[src/rtl/cube_lcd_frame_scanner.sv]
// Frame scanner: snapshots cube state, rasters x/y into the pixel
// renderer and streams registered RGB565 pixels over valid/ready.
//
// Ports:
//   clock, reset          system clock, async active-high reset
//   frame_req             pulse: draw one frame
//   state_update          pulse: new cube state present (also draws)
//   cube_state_in         live cube state, sampled at frame start
//   cube_state            frozen snapshot toward the renderer
//   x, y                  scan coordinates toward the renderer
//   render_pixel          renderer result for current x/y
//   pixel_data/valid/
//   ready/first/last      pixel stream toward the LCD write engine
//   busy                  frame in progress
//   frame_done            pulse after the last pixel transfers
module cube_lcd_frame_scanner #(
  parameter int WIDTH  = 320,
  parameter int HEIGHT = 240,
  parameter int X_W    = 9,
  parameter int Y_W    = 8
) (
  input  logic           clock,
  input  logic           reset,
  input  logic           frame_req,
  input  logic           state_update,
  input  logic [143:0]   cube_state_in,
  output logic [143:0]   cube_state,
  output logic [X_W-1:0] x,
  output logic [Y_W-1:0] y,
  input  logic [15:0]    render_pixel,
  output logic [15:0]    pixel_data,
  output logic           pixel_valid,
  input  logic           pixel_ready,
  output logic           pixel_first,
  output logic           pixel_last,
  output logic           busy,
  output logic           frame_done
);

  typedef enum logic [1:0] {
    IDLE,
    SNAP,
    STREAM,
    DRAIN
  } state_t;

  state_t         state_q, state_d;
  logic           pending_q, pending_d;
  logic [143:0]   cube_q, cube_d;
  logic [X_W-1:0] x_q, x_d;
  logic [Y_W-1:0] y_q, y_d;
  logic           rem_q, rem_d;
  logic [15:0]    data_q, data_d;
  logic           valid_q, valid_d;
  logic           first_q, first_d;
  logic           last_q, last_d;
  logic           done_q, done_d;

  logic req;
  logic x_end;
  logic y_end;
  logic load;

  assign req   = frame_req | state_update;
  assign x_end = (x_q == X_W'(WIDTH - 1));
  assign y_end = (y_q == Y_W'(HEIGHT - 1));
  // Refill the output register when it is empty or being drained.
  assign load  = rem_q & (~valid_q | pixel_ready);

  always_ff @(posedge clock or posedge reset) begin
    if (reset) begin
      state_q   <= IDLE;
      pending_q <= 1'b0;
      cube_q    <= '0;
      x_q       <= '0;
      y_q       <= '0;
      rem_q     <= 1'b0;
      data_q    <= '0;
      valid_q   <= 1'b0;
      first_q   <= 1'b0;
      last_q    <= 1'b0;
      done_q    <= 1'b0;
    end else begin
      state_q   <= state_d;
      pending_q <= pending_d;
      cube_q    <= cube_d;
      x_q       <= x_d;
      y_q       <= y_d;
      rem_q     <= rem_d;
      data_q    <= data_d;
      valid_q   <= valid_d;
      first_q   <= first_d;
      last_q    <= last_d;
      done_q    <= done_d;
    end
  end

  always_comb begin
    state_d   = state_q;
    pending_d = pending_q | req;
    cube_d    = cube_q;
    x_d       = x_q;
    y_d       = y_q;
    rem_d     = rem_q;
    data_d    = data_q;
    valid_d   = valid_q;
    first_d   = first_q;
    last_d    = last_q;
    done_d    = 1'b0;
    unique case (state_q)
      IDLE: begin
        // A fresh request starts the frame directly; pending only
        // survives when a queued request and a new one coincide.
        if (pending_q | req) begin
          state_d   = SNAP;
          pending_d = pending_q & req;
        end
      end
      SNAP: begin
        cube_d  = cube_state_in;
        x_d     = '0;
        y_d     = '0;
        rem_d   = 1'b1;
        state_d = STREAM;
      end
      STREAM: begin
        if (load) begin
          data_d  = render_pixel;
          valid_d = 1'b1;
          first_d = (x_q == '0) & (y_q == '0);
          last_d  = x_end & y_end;
          if (x_end & y_end) begin
            rem_d   = 1'b0;
            state_d = DRAIN;
          end else if (x_end) begin
            x_d = '0;
            y_d = y_q + Y_W'(1);
          end else begin
            x_d = x_q + X_W'(1);
          end
        end else if (pixel_ready) begin
          valid_d = 1'b0;
        end
      end
      DRAIN: begin
        if (valid_q & pixel_ready) begin
          valid_d = 1'b0;
          done_d  = 1'b1;
          state_d = IDLE;
        end
      end
      default: state_d = IDLE;
    endcase
  end

  assign cube_state  = cube_q;
  assign x           = x_q;
  assign y           = y_q;
  assign pixel_data  = data_q;
  assign pixel_valid = valid_q;
  assign pixel_first = first_q;
  assign pixel_last  = last_q;
  assign busy        = (state_q != IDLE);
  assign frame_done  = done_q;

endmodule

[config.mk]
export PLATFORM = ihp-sg13g2
export DESIGN_NAME = cube_lcd_frame_scanner
export DESIGN_NICKNAME = d
export VERILOG_FILES = /design/src/rtl/cube_lcd_frame_scanner.sv
export SDC_FILE = /design/constraint.sdc
export NUM_CORES = 1
export LEC_CHECK = 0
export BUFFER_PORTS_ARGS = -buffer_cell sg13g2_buf_2
export CAP_MARGIN = 20
export CORE_ASPECT_RATIO = 0.75
export CORE_UTILIZATION = 49
export DETAILED_ROUTE_END_ITERATION = 8
export GPL_ROUTABILITY_DRIVEN = 0
export PLACE_DENSITY = 0.84
export SETUP_SLACK_MARGIN = 0.4
export SLEW_MARGIN = 20
export SYNTH_ARGS = -nofsm -noshare
export SYNTH_HDL_FRONTEND = slang
export SYNTH_SLANG_ARGS = --single-unit
export TNS_END_PERCENT = 5
[constraint.sdc]
create_clock -name clock -period 4.74 [get_ports clock]
set_input_delay 0.474 -clock clock [delete_from_list [all_inputs] [get_ports clock]]
set_output_delay 0.474 -clock clock [all_outputs]
set_load 0.03 [all_outputs]
==> impl_metrics.env, run 1 <==
export IMPL_synth_seq_area_share_pct=67.0
export IMPL_cpMostUsedCell="buf_1"
export IMPL_internal_power_uw=3310
export IMPL_clock_skew_ns=0.0107
export IMPL_drc_errors=0
export IMPL_hpwl_um=25100
export IMPL_combPwrFrac_pct=7.9
export IMPL_dr_total_vias=5309
export IMPL_synthTopCellsByArea="dfrbpq_1 67%, mux2_1 22%, buf_1 1.2%, nand2_1 0.97%, a21oi_1 0.74%"
export IMPL_dp_slack_ns=2.74
export IMPL_die_w_um=227
export IMPL_antenna_found_initial=0
export IMPL_whs_endpoint="cube_state[76]$_DFFE_PP0P_"
export IMPL_first_iter_violations=250
export IMPL_finalHoldViolCount=0
export IMPL_cts_max_level=5
export IMPL_arrival_ns=2.17
export IMPL_cts_sinks=185
export IMPL_cts_setup_buffers=0
export IMPL_p_seq_share_pct=55.1
export IMPL_period_share_pct=40.5
export IMPL_rows=37
export IMPL_tritoncts="built"
export IMPL_p_sw_uw=704
export IMPL_yosys_area_top_type="dfrbpq_1"
export IMPL_swShare_pct=17.5
export IMPL_cp_slowest_stage_delay_ns=0.37
export IMPL_reg2reg_slack_ns=2.82
export IMPL_synthCells=507
export IMPL_mappedNetlistArea_mm2=0.0135
export IMPL_cp_num_buf_inv=4
export IMPL_yosysMostFrequentCell="dfrbpq_1"
export IMPL_nWellTaps=0
export IMPL_detail_route_wirelength_um=32000
export IMPL_ys_ff_latch=185
export IMPL_slew_violations=0
export IMPL_yosys_most_used_dff="dfrbpq_1"
export IMPL_grt_max_degree=17
export IMPL_hp_class="in2reg"
export IMPL_p_clk_share_pct=36.9
export IMPL_grt_pass1_wl_um=46700
export IMPL_layout_drive_gt1_share_pct=42.6
export IMPL_io_pins=347
export IMPL_status="complete, but fails checks"
export IMPL_setup_viol=0
export IMPL_portBuffers=346
export IMPL_path_class="reg2reg"
export IMPL_grt_ovfl_total=0
export IMPL_violations="max-fanout violations"
export IMPL_yosysTopAreaCellShare_pct=67.0
export IMPL_routedWlPerCell_um=34.2
export IMPL_end_kind="register"
export IMPL_critPathTopFamily="buffers and inverters"
export IMPL_rr_worst_depth=6
export IMPL_rsz0062_at_grt="false"
export IMPL_ys_types=29
export IMPL_track_usage_pct=10.2
export IMPL_ctsHoldBuffers=0
export IMPL_nets=1094
export IMPL_drv_fanout=1
export IMPL_finalWorstSetupSlack_ns=2.82
export IMPL_drt_pass1_iterations=5
export IMPL_hold_start="cube_state_in[76]"
export IMPL_min_path_cells=2
export IMPL_antenna_cells=0
export IMPL_clkSlewWorstSetupHoldPaths_ns=0.03
export IMPL_clk_latency_ns=0.37
export IMPL_worst_pin_slew_ns=0.377
export IMPL_clockBufferDepth=3
export IMPL_power_leakage_uw=0.697
export IMPL_via_per_inst=5.68
export IMPL_r2r_start="state_q[0]$_DFFE_PP0P_"
export IMPL_required_ns=4.99
export IMPL_ctsResizeCount=0
export IMPL_yosys_warnings=1
export IMPL_die_area_mm2=0.0406
export IMPL_ant_nets=0
export IMPL_irDropWorstVdd_mv=3.58
export IMPL_die_h_um=179
export IMPL_synthesis_nets=672
export IMPL_slowest_stage="nor2b_1"
export IMPL_drv_cap=0
export IMPL_cts_buffers=49
export IMPL_slew_headroom_pct=85.0
export IMPL_syn_area_per_cell_um2=26.7
export IMPL_core_mm2=0.0268
export IMPL_timing_hold_ws_ns=0.288
export IMPL_final_util_pct=68.4
export IMPL_r2r_end="cube_state[14]$_DFFE_PP0P_"
export IMPL_grt_pass1_vias=5914
export IMPL_critPathMaxFanout=8
export IMPL_initial_core_util_pct=50.5
export IMPL_netlist_top_cells_count="185 x dfrbpq_1, 164 x mux2_1, 23 x buf_1"
export IMPL_timing_final_crit_period_ns=1.92
export IMPL_timing_critical_path_from_type="register"
export IMPL_power_density_mw_per_mm2=219
export IMPL_clock_fmax_mhz=521
export IMPL_cts_root_buf="buf_8"
export IMPL_crit_chain="nor2b_1 > buf_1 > buf_1 > buf_1 > buf_1 > mux2_1"
export IMPL_syn2layout_area_growth_pct=35.4
export IMPL_tns_ns=0
==> logic make-up (layout without fill, tap and decap cells) <==
logic type,after synthesis,after routing,share of synthesized area [%]
and+or+nand+nor,76,76,5.25
AOI/OAI and AO/OA,34,34,2.60
buffers and inverters,45,472,2.80
DFF,185,185,67.0
xor gates and xnor gates,3,3,0.322
muxes,164,164,22.0
==> cell type report <==
cell class / count / area (um^2)
Sequential cell: 185 / 9060
Fill cell: 1136 / 8480
Multi-Input combinational cell: 277 / 4080
Timing Repair Buffer: 403 / 3550
Clock buffer: 49 / 1500
Inverter: 13 / 70.8
Clock inverter: 7 / 38.1
==> power by group through the flow <==
stage | Combinational (uW) | Clock [uW] | Sequential [uW]
after global placement | 314 | 0 | 2230
after floorplan | 83.3 | 0 | 2330
after detailed placement | 319 | 0 | 2230
final | 319 | 1480 | 2210
after global routing | 340 | 1570 | 2220
after CTS | 322 | 1500 | 2220
==> state kept, by name, summed over array words and instances, names as in the netlist <==
register / cells
frame_done: 1
rem_q: 1
pixel_valid: 1
cube_state: 144
x: 9
pixel_data: 16
state_q: 2
pending_q: 1
pixel_first: 1
y: 8
pixel_last: 1
==> per-stage QoR <==
step / std cells / total power, uW / instance area [um^2]
5_1_grt: 934 / 4130 / 18300
4_1_cts: 934 / 4030 / 18300
3_3_place_gp: 878 / 2540 / 16800
2_1_floorplan: 507 / 2410 / 13500
6_report: 934 / 4020 / 18300
3_5_place_dp: 878 / 2550 / 16800
==> worst max-delay path by stage <==
stage / startpoint / end / cells past startpoint
after floorplan: reset / cube_state[0]$_DFFE_PP0P_ / 1
after global placement: reset / cube_state[122]$_DFFE_PP0P_ / 7
after detailed placement: reset / cube_state[128]$_DFFE_PP0P_ / 7
after CTS: state_q[0]$_DFFE_PP0P_ / cube_state[73]$_DFFE_PP0P_ / 6
after global routing: state_q[0]$_DFFE_PP0P_ / cube_state[19]$_DFFE_PP0P_ / 6
final: state_q[0]$_DFFE_PP0P_ / cube_state[14]$_DFFE_PP0P_ / 6
==> cell usage in the layout (no fill, tap or decap), drive strengths merged <==
| master | count |
|---|---|
| nor3 | 4 |
| a221oi | 3 |
| dfrbpq | 185 |
| nor4 | 6 |
| a21o | 4 |
| nand4 | 8 |
| o21ai | 9 |
| a21oi | 11 |
| or4 | 1 |
| and2 | 3 |
| xnor2 | 3 |
| nor2 | 12 |
| buf | 452 |
| nor2b | 3 |
| nand2 | 18 |
| inv | 20 |
| nand3 | 7 |
| mux2 | 164 |
| and4 | 2 |
| or2 | 2 |
| nand2b | 7 |
| and3 | 3 |
| a22oi | 7 |
==> per-layer routing <==
layer	GRT usage, %	routed length [um]	up-vias
Metal5	0	0	-
Metal4	0	216	0
Metal2	24.3	16800	2469
Metal1	-	-	2790
Metal3	17.3	15000	50
==> worst register-to-register path, delay by kind of cell, from the launching register on <==
kind,cells,stage delay (ns)
buffers and inverters,4,0.96
AND/OR/NAND/NOR,1,0.37
flip-flops,1,0.26
multiplexers,1,0.21
Power figures use the tool's default switching activity.
==> inputs of run 2 (changes only) <==
--- a/config.mk
+++ b/config.mk
@@ -5,13 +5,14 @@
 export SDC_FILE = /design/constraint.sdc
 export NUM_CORES = 1
 export LEC_CHECK = 0
+export ABC_AREA = 1
 export BUFFER_PORTS_ARGS = -buffer_cell sg13g2_buf_2
 export CAP_MARGIN = 20
 export CORE_ASPECT_RATIO = 0.75
-export CORE_UTILIZATION = 49
+export CORE_UTILIZATION = 44
 export DETAILED_ROUTE_END_ITERATION = 8
 export GPL_ROUTABILITY_DRIVEN = 0
-export PLACE_DENSITY = 0.84
+export PLACE_DENSITY = 0.8
 export SETUP_SLACK_MARGIN = 0.4
 export SLEW_MARGIN = 20
 export SYNTH_ARGS = -nofsm -noshare
==> constraint.sdc (replaced) <==
create_clock -name clock -period 1.65 [get_ports clock]
set_input_delay 0.165 -clock clock [delete_from_list [all_inputs] [get_ports clock]]
set_output_delay 0.165 -clock clock [all_outputs]
set_load 0.03 [all_outputs]
==> run 2 against run 1 <==
  * The flow still finishes with violations (max-fanout violations)
  * First-iteration DRC count grew 110%
  * Clock skew grew 0.0015 ns
  * Final area grew 16%
  * Combinational power grew to 4.4 times the previous value
  * Area after synthesis is essentially flat
  * Clock power grew to 3.0 times the previous value
  * Sequential cell count is the same
  * Largest power group unchanged
==> impl_metrics.env, run 2 <==
export IMPL_ant_nets=0
export IMPL_antenna_cells=0
export IMPL_slew_violations=0
export IMPL_timing_final_crit_period_ns=1.22
export IMPL_syn2layout_area_growth_pct=57.6
export IMPL_layout_drive_gt1_share_pct=38.6
export IMPL_dr_total_vias=6764
export IMPL_irDropWorstVdd_mv=10.7
export IMPL_cts_buffers=49
export IMPL_yosysTopAreaCellShare_pct=67.1
export IMPL_cts_sinks=185
export IMPL_drc_errors=0
export IMPL_slowest_stage="dfrbpq_2"
export IMPL_combPwrFrac_pct=11.3
export IMPL_ys_types=26
export IMPL_synth_seq_area_share_pct=67.1
export IMPL_mappedNetlistArea_mm2=0.0135
export IMPL_drt_pass1_iterations=5
export IMPL_grt_ovfl_total=0
export IMPL_nWellTaps=0
export IMPL_r2r_start="x[1]$_DFFE_PP0P_"
export IMPL_die_area_mm2=0.0443
export IMPL_antenna_found_initial=0
export IMPL_path_class="reg2reg"
export IMPL_io_pins=347
export IMPL_cp_slowest_stage_delay_ns=0.21
export IMPL_nets=1313
export IMPL_r2r_end="x[7]$_DFFE_PP0P_"
export IMPL_hpwl_um=26300
export IMPL_cts_max_level=5
export IMPL_grt_pass1_wl_um=59700
export IMPL_portBuffers=346
export IMPL_synthCells=529
export IMPL_die_h_um=187
export IMPL_crit_chain="nand2_2 > nor2b_2 > nand3_1 > nor2b_2 > nand3_1 > nand2_2 > nand2_2 > buf_2 > buf_1 > nand2_1 > a21oi_1"
export IMPL_period_share_pct=74.0
export IMPL_routedWlPerCell_um=36.7
export IMPL_clock_skew_ns=0.0122
export IMPL_critPathTopFamily="simple AND/OR/NAND/NOR gates"
export IMPL_synthTopCellsByArea="dfrbpq_1 67%, mux2_1 21%, nand2_1 2.1%, inv_1 1.2%, nand3_1 1.1%"
export IMPL_rows=39
export IMPL_rr_worst_depth=11
export IMPL_power_leakage_uw=0.779
export IMPL_p_sw_uw=2380
export IMPL_reg2reg_slack_ns=0.43
export IMPL_core_mm2=0.0298
export IMPL_required_ns=1.90
export IMPL_internal_power_uw=9830
export IMPL_layout_commonest_cell="buf_2"
export IMPL_yosysMostFrequentCell="dfrbpq_1"
export IMPL_clockBufferDepth=3
export IMPL_status="complete, but fails checks"
export IMPL_grt_pass1_vias=7135
export IMPL_slew_headroom_pct=88.1
export IMPL_initial_core_util_pct=45.4
export IMPL_clkSlewWorstSetupHoldPaths_ns=0.03
export IMPL_cts_root_buf="buf_8"
export IMPL_tritoncts="built"
export IMPL_yosys_warnings=1
export IMPL_track_usage_pct=12.2
export IMPL_syn_area_per_cell_um2=25.5
export IMPL_rsz0062_at_grt="true"
export IMPL_timing_critical_path_from_type="register"
export IMPL_whs_endpoint="pending_q$_DFF_PP0_"
export IMPL_cp_num_buf_inv=2
export IMPL_die_w_um=237
export IMPL_clk_latency_ns=0.38
export IMPL_drv_fanout=1
export IMPL_cpMostUsedCell="nand2_2"
export IMPL_violations="max-fanout violations"
export IMPL_setup_viol=0
export IMPL_finalHoldViolCount=0
export IMPL_critPathMaxFanout=5
export IMPL_end_kind="register"
export IMPL_first_iter_violations=525
export IMPL_timing_hold_ws_ns=0.0144
export IMPL_detail_route_wirelength_um=42300
export IMPL_synthesis_nets=694
export IMPL_netlist_top_cells_count="185 x dfrbpq_1, 160 x mux2_1, 40 x nand2_1"
export IMPL_yosys_area_top_type="dfrbpq_1"
export IMPL_swShare_pct=19.5
export IMPL_grt_max_degree=17
export IMPL_tns_ns=0
export IMPL_min_path_cells=3
export IMPL_drv_cap=0
export IMPL_hp_class="in2reg"
export IMPL_via_per_inst=5.87
export IMPL_p_seq_share_pct=52.6
export IMPL_mostFrequentLayoutCells="366 x buf_2, 180 x dfrbpq_1, 160 x mux2_1"
export IMPL_clock_fmax_mhz=819
export IMPL_ys_ff_latch=185
export IMPL_p_clk_share_pct=36.0
export IMPL_arrival_ns=1.47
export IMPL_largest_reg_flops=144
export IMPL_worst_pin_slew_ns=0.300
export IMPL_power_density_mw_per_mm2=573
export IMPL_hold_start="state_update"
export IMPL_yosys_most_used_dff="dfrbpq_1"
[run 2: cells by family after synthesis]
logic type	after synthesis	synth area share [%]
flip-flops	185	67.1
buffers and inverters	54	3.11
AND/OR/NAND/NOR	103	6.42
multiplexers	160	21.5
XOR/XNOR	1	0.107
AO/OA/AOI/OAI	26	1.81
[run 2: cell type report]
type                            count  area (um^2)
Sequential cell                   185         9070
Clock buffer                       49         1500
Fill cell                        1103         8490
Timing Repair Buffer              590         6460
Clock inverter                      7         38.1
Multi-Input combinational cell    290         4040
Inverter                           32          189
[run 2: power groups by stage]
stage,combinational [uW],clock [uW],sequential (uW)
after floorplan,315,0,6700
after global placement,1060,0,6440
after detailed placement,1070,0,6450
after CTS,1320,4360,6410
after global routing,1460,4640,6450
final,1390,4400,6430
[run 2: how the worst max path moves through the flow]
| stage | start | to | slack, ns | cells past startpoint |
|---|---|---|---|---|
| after floorplan | x[0]$_DFFE_PP0P_ | x[1]$_DFFE_PP0P_ | 0.37 | 11 |
| after global placement | x[0]$_DFFE_PP0P_ | y[6]$_DFFE_PP0P_ | 0.33 | 10 |
| after detailed placement | x[0]$_DFFE_PP0P_ | y[2]$_DFFE_PP0P_ | 0.20 | 10 |
| after CTS | x[1]$_DFFE_PP0P_ | x[8]$_DFFE_PP0P_ | 0.39 | 9 |
| after global routing | x[1]$_DFFE_PP0P_ | x[7]$_DFFE_PP0P_ | 0.36 | 11 |
| final | x[1]$_DFFE_PP0P_ | x[7]$_DFFE_PP0P_ | 0.43 | 11 |
[run 2: per-stage QoR]
step | std cells | power [uW] | worst slack (ns) | cell area (um^2) | util (%)
finish | 1153 | 12200 | 0.429 | 21300 | 71.5
floorplan | 529 | 7020 | 0.366 | 13500 | -
global route | 1153 | 12500 | 0.364 | 21300 | 71.5
global placement | 925 | 7490 | 0.334 | 17000 | 57.1
CTS | 1142 | 12100 | 0.388 | 21200 | 71.0
detailed placement | 925 | 7520 | 0.203 | 17000 | 57.1
[run 2: worst register-to-register path, stage by stage, from the launching register on]
cell and delay [ns]:
dfrbpq_2 0.21, nand2_2 0.07, nor2b_2 0.06, nand3_1 0.12, nor2b_2 0.08, nand3_1 0.12, nand2_2 0.06, nand2_2 0.10
buf_2 0.11, buf_1 0.07, nand2_1 0.04, a21oi_1 0.06
[run 2: routing by layer]
layer | wire [um] | track usage (%) | vias up
Metal1 | - | - | 3224
Metal2 | 22600 | 30.9 | 3342
Metal3 | 18400 | 18.7 | 198
Metal4 | 1340 | 0.378 | 0
Metal5 | 0 | 0 | -
[run 2: repair_timing]
action	in CTS	in global routing
setup buffers	4	9
hold buffers	157	2
endpoints found under the hold margin	157	2
gates cloned	0	0
endpoints found under the setup margin	25	132
resized for setup	4	18
pin swaps	1	5
==> inputs of run 3 (changes only) <==
==> constraint.sdc (replaced) <==
create_clock -name clock -period 1.05 [get_ports clock]
set_input_delay 0.105 -clock clock [delete_from_list [all_inputs] [get_ports clock]]
set_output_delay 0.105 -clock clock [all_outputs]
set_load 0.03 [all_outputs]
==> run 3 against run 2 <==
  * The run ends with max-fanout violations, negative setup slack unresolved
  * Cell count up 4.6%
  * Hold slack worse by 0.013 ns
  * Final area up 25%
  * Combinational power rose to 2.6 times the previous value
  * Count of clock-buffer cells in the layout up 1
  * Sequential cell count unchanged
  * Sequential share of layout area down 7.2 points
  * Via count up 12%
  * Register-to-register slack worse by 0.68 ns
  * Maximum frequency down 6.1%
  * First-iteration DRC count up 28%
  * Largest cell class is now non-clock buffers
  * Largest power group unchanged
==> impl_metrics.env, run 3 (synthesis gave the netlist of run 2 again) <==
export IMPL_cts_buffers=49
export IMPL_whs_endpoint="pending_q$_DFF_PP0_"
export IMPL_cts_sinks=185
export IMPL_drv_fanout=1
export IMPL_nWellTaps=0
export IMPL_finalWorstSetupSlack_ns=-0.251
export IMPL_finalHoldViolCount=0
export IMPL_power_density_mw_per_mm2=796
export IMPL_rsz0062_at_grt="true"
export IMPL_clock_fmax_mhz=769
export IMPL_first_iter_violations=670
export IMPL_mostFrequentLayoutCells="231 x buf_8, 185 x buf_2, 172 x dfrbpq_2"
export IMPL_via_per_inst=6.28
export IMPL_timing_hold_ws_ns=0.00132
export IMPL_dr_total_vias=7573
export IMPL_critPathMaxFanout=4
export IMPL_clkSlewWorstSetupHoldPaths_ns=0.03
export IMPL_power_leakage_uw=0.644
export IMPL_track_usage_pct=14.2
export IMPL_detail_route_wirelength_um=54900
export IMPL_min_path_cells=3
export IMPL_crit_chain="buf_8 > nand3_1 > nor2_2 > nand3_1 > nor2_2 > nand2_2 > nand2_1 > nand2_1 > nand3_1 > nand2_1"
export IMPL_worst_pin_slew_ns=0.320
export IMPL_slowest_stage="dfrbpq_2"
export IMPL_grt_ovfl_total=0
export IMPL_cts_max_level=5
export IMPL_die_w_um=237
export IMPL_die_h_um=187
export IMPL_fillers=630
export IMPL_tritoncts="built"
export IMPL_layout_commonest_cell="buf_8"
export IMPL_timing_final_crit_period_ns=1.30
export IMPL_hpwl_um=26900
export IMPL_largest_reg_flops=144
export IMPL_arrival_ns=1.55
export IMPL_core_mm2=0.0298
export IMPL_ant_nets=0
export IMPL_portBuffers=346
export IMPL_timing_critical_path_from_type="register"
export IMPL_clockBufferDepth=3
export IMPL_end_kind="register"
export IMPL_antenna_found_initial=0
export IMPL_required_ns=1.30
export IMPL_r2r_start="x[2]$_DFFE_PP0P_"
export IMPL_rr_worst_depth=10
export IMPL_slew_violations=0
export IMPL_dp_slack_ns=-0.0833
export IMPL_layout_drive_gt1_share_pct=57.1
export IMPL_nets=1365
export IMPL_hp_class="in2reg"
export IMPL_path_class="reg2reg"
export IMPL_irDropWorstVdd_mv=13.6
export IMPL_setup_viol=20
export IMPL_io_pins=347
export IMPL_hold_start="frame_req"
export IMPL_routedWlPerCell_um=45.5
export IMPL_finalPower_uw=21100
export IMPL_clock_skew_ns=0.0117
export IMPL_reg2reg_slack_ns=-0.25
export IMPL_grt_pass1_wl_um=68000
export IMPL_antenna_cells=0
export IMPL_cp_num_buf_inv=1
export IMPL_grt_max_degree=17
export IMPL_r2r_end="x[8]$_DFFE_PP0P_"
export IMPL_clk_latency_ns=0.38
export IMPL_slew_headroom_pct=87.3
export IMPL_initial_core_util_pct=45.4
export IMPL_rows=39
export IMPL_violations="max-fanout violations, negative setup slack"
export IMPL_grt_pass1_vias=7587
export IMPL_die_area_mm2=0.0443
export IMPL_status="complete, but fails checks"
export IMPL_drv_cap=0
export IMPL_syn2layout_area_growth_pct=96.3
export IMPL_cp_slowest_stage_delay_ns=0.20
export IMPL_drt_pass1_iterations=5
export IMPL_period_share_pct=124
export IMPL_cts_root_buf="buf_8"
export IMPL_drc_errors=0
export IMPL_critPathTopFamily="simple AND/OR/NAND/NOR gates"
-- run 3: cell types whose count changed in the layout (fill, tap and decap cells not counted), moves of 6 or more --
cell,previous run,this run
inv_1,35,29
nand2_1,39,29
buf_1,58,52
dfrbpq_2,5,172
dfrbpq_1,180,13
nand2_2,7,17
buf_2,366,185
buf_8,35,231
buf_16,16,56
-- run 3: tightest hold or removal path, stage by stage --
cell,delay [ns]
buf_2,0.06
nor3_1,0.05
o21ai_1,0.10
-- run 3: area by class of cell --
type / count / area [um^2] / area share (%)
timing repair buffer: 642 / 11300 / 42.5
sequential: 185 / 9380 / 35.3
multi-input combinational: 290 / 4100 / 15.5
clock buffer: 50 / 1510 / 5.70
inverter: 32 / 227 / 0.855
clock inverter: 7 / 38.1 / 0.144
-- run 3: per-layer routing --
metal	routed length [um]	share of wire, %	vias up	track usage [%]
Metal2	29300	53	3872	35.6
Metal4	3270	6.0	2	1.05
Metal5	31	0.056	-	0.158
Metal1	-	-	3325	-
Metal3	22300	41	374	21.4
-- run 3: power by group --
group / internal, uW / switching (uW)
Sequential: 10000 / 328
Clock: 4560 / 2610
Combinational: 2140 / 1450
Total: 16700 / 4390
-- run 3: worst max-delay path by stage --
stage                           from          endpoint  slack [ns]  cells after the start
detailed placement  x[0]$_DFFE_PP0P_  x[7]$_DFFE_PP0P_       -0.08                     10
global placement    x[0]$_DFFE_PP0P_  y[6]$_DFFE_PP0P_       -0.03                     10
floorplan           x[0]$_DFFE_PP0P_  x[6]$_DFFE_PP0P_       -0.16                     10
CTS                 x[1]$_DFFE_PP0P_  y[5]$_DFFE_PP0P_       -0.07                     11
global route        x[1]$_DFFE_PP0P_  x[8]$_DFFE_PP0P_       -0.33                     10
finish              x[2]$_DFFE_PP0P_  x[8]$_DFFE_PP0P_       -0.25                     10
-- run 3: stage by stage --
step / utilization (%) / setup TNS [ns] / cells / area, um^2
2_1_floorplan: - / -2.79 / 529 / 13600
6_report: 89.0 / -2.67 / 1206 / 26500
3_3_place_gp: 59.4 / -0.260 / 968 / 17700
3_5_place_dp: 59.4 / -1.14 / 968 / 17700
4_1_cts: 84.3 / -1.02 / 1202 / 25100
5_1_grt: 89.0 / -4.30 / 1206 / 26500
-- run 3: repair_timing --
item	in CTS	in global routing
endpoints found under the hold margin	162	0
hold buffers	163	0
gates resized for setup	448	230
setup endpoints to repair	366	367
setup buffers	14	4
pin swaps	10	15
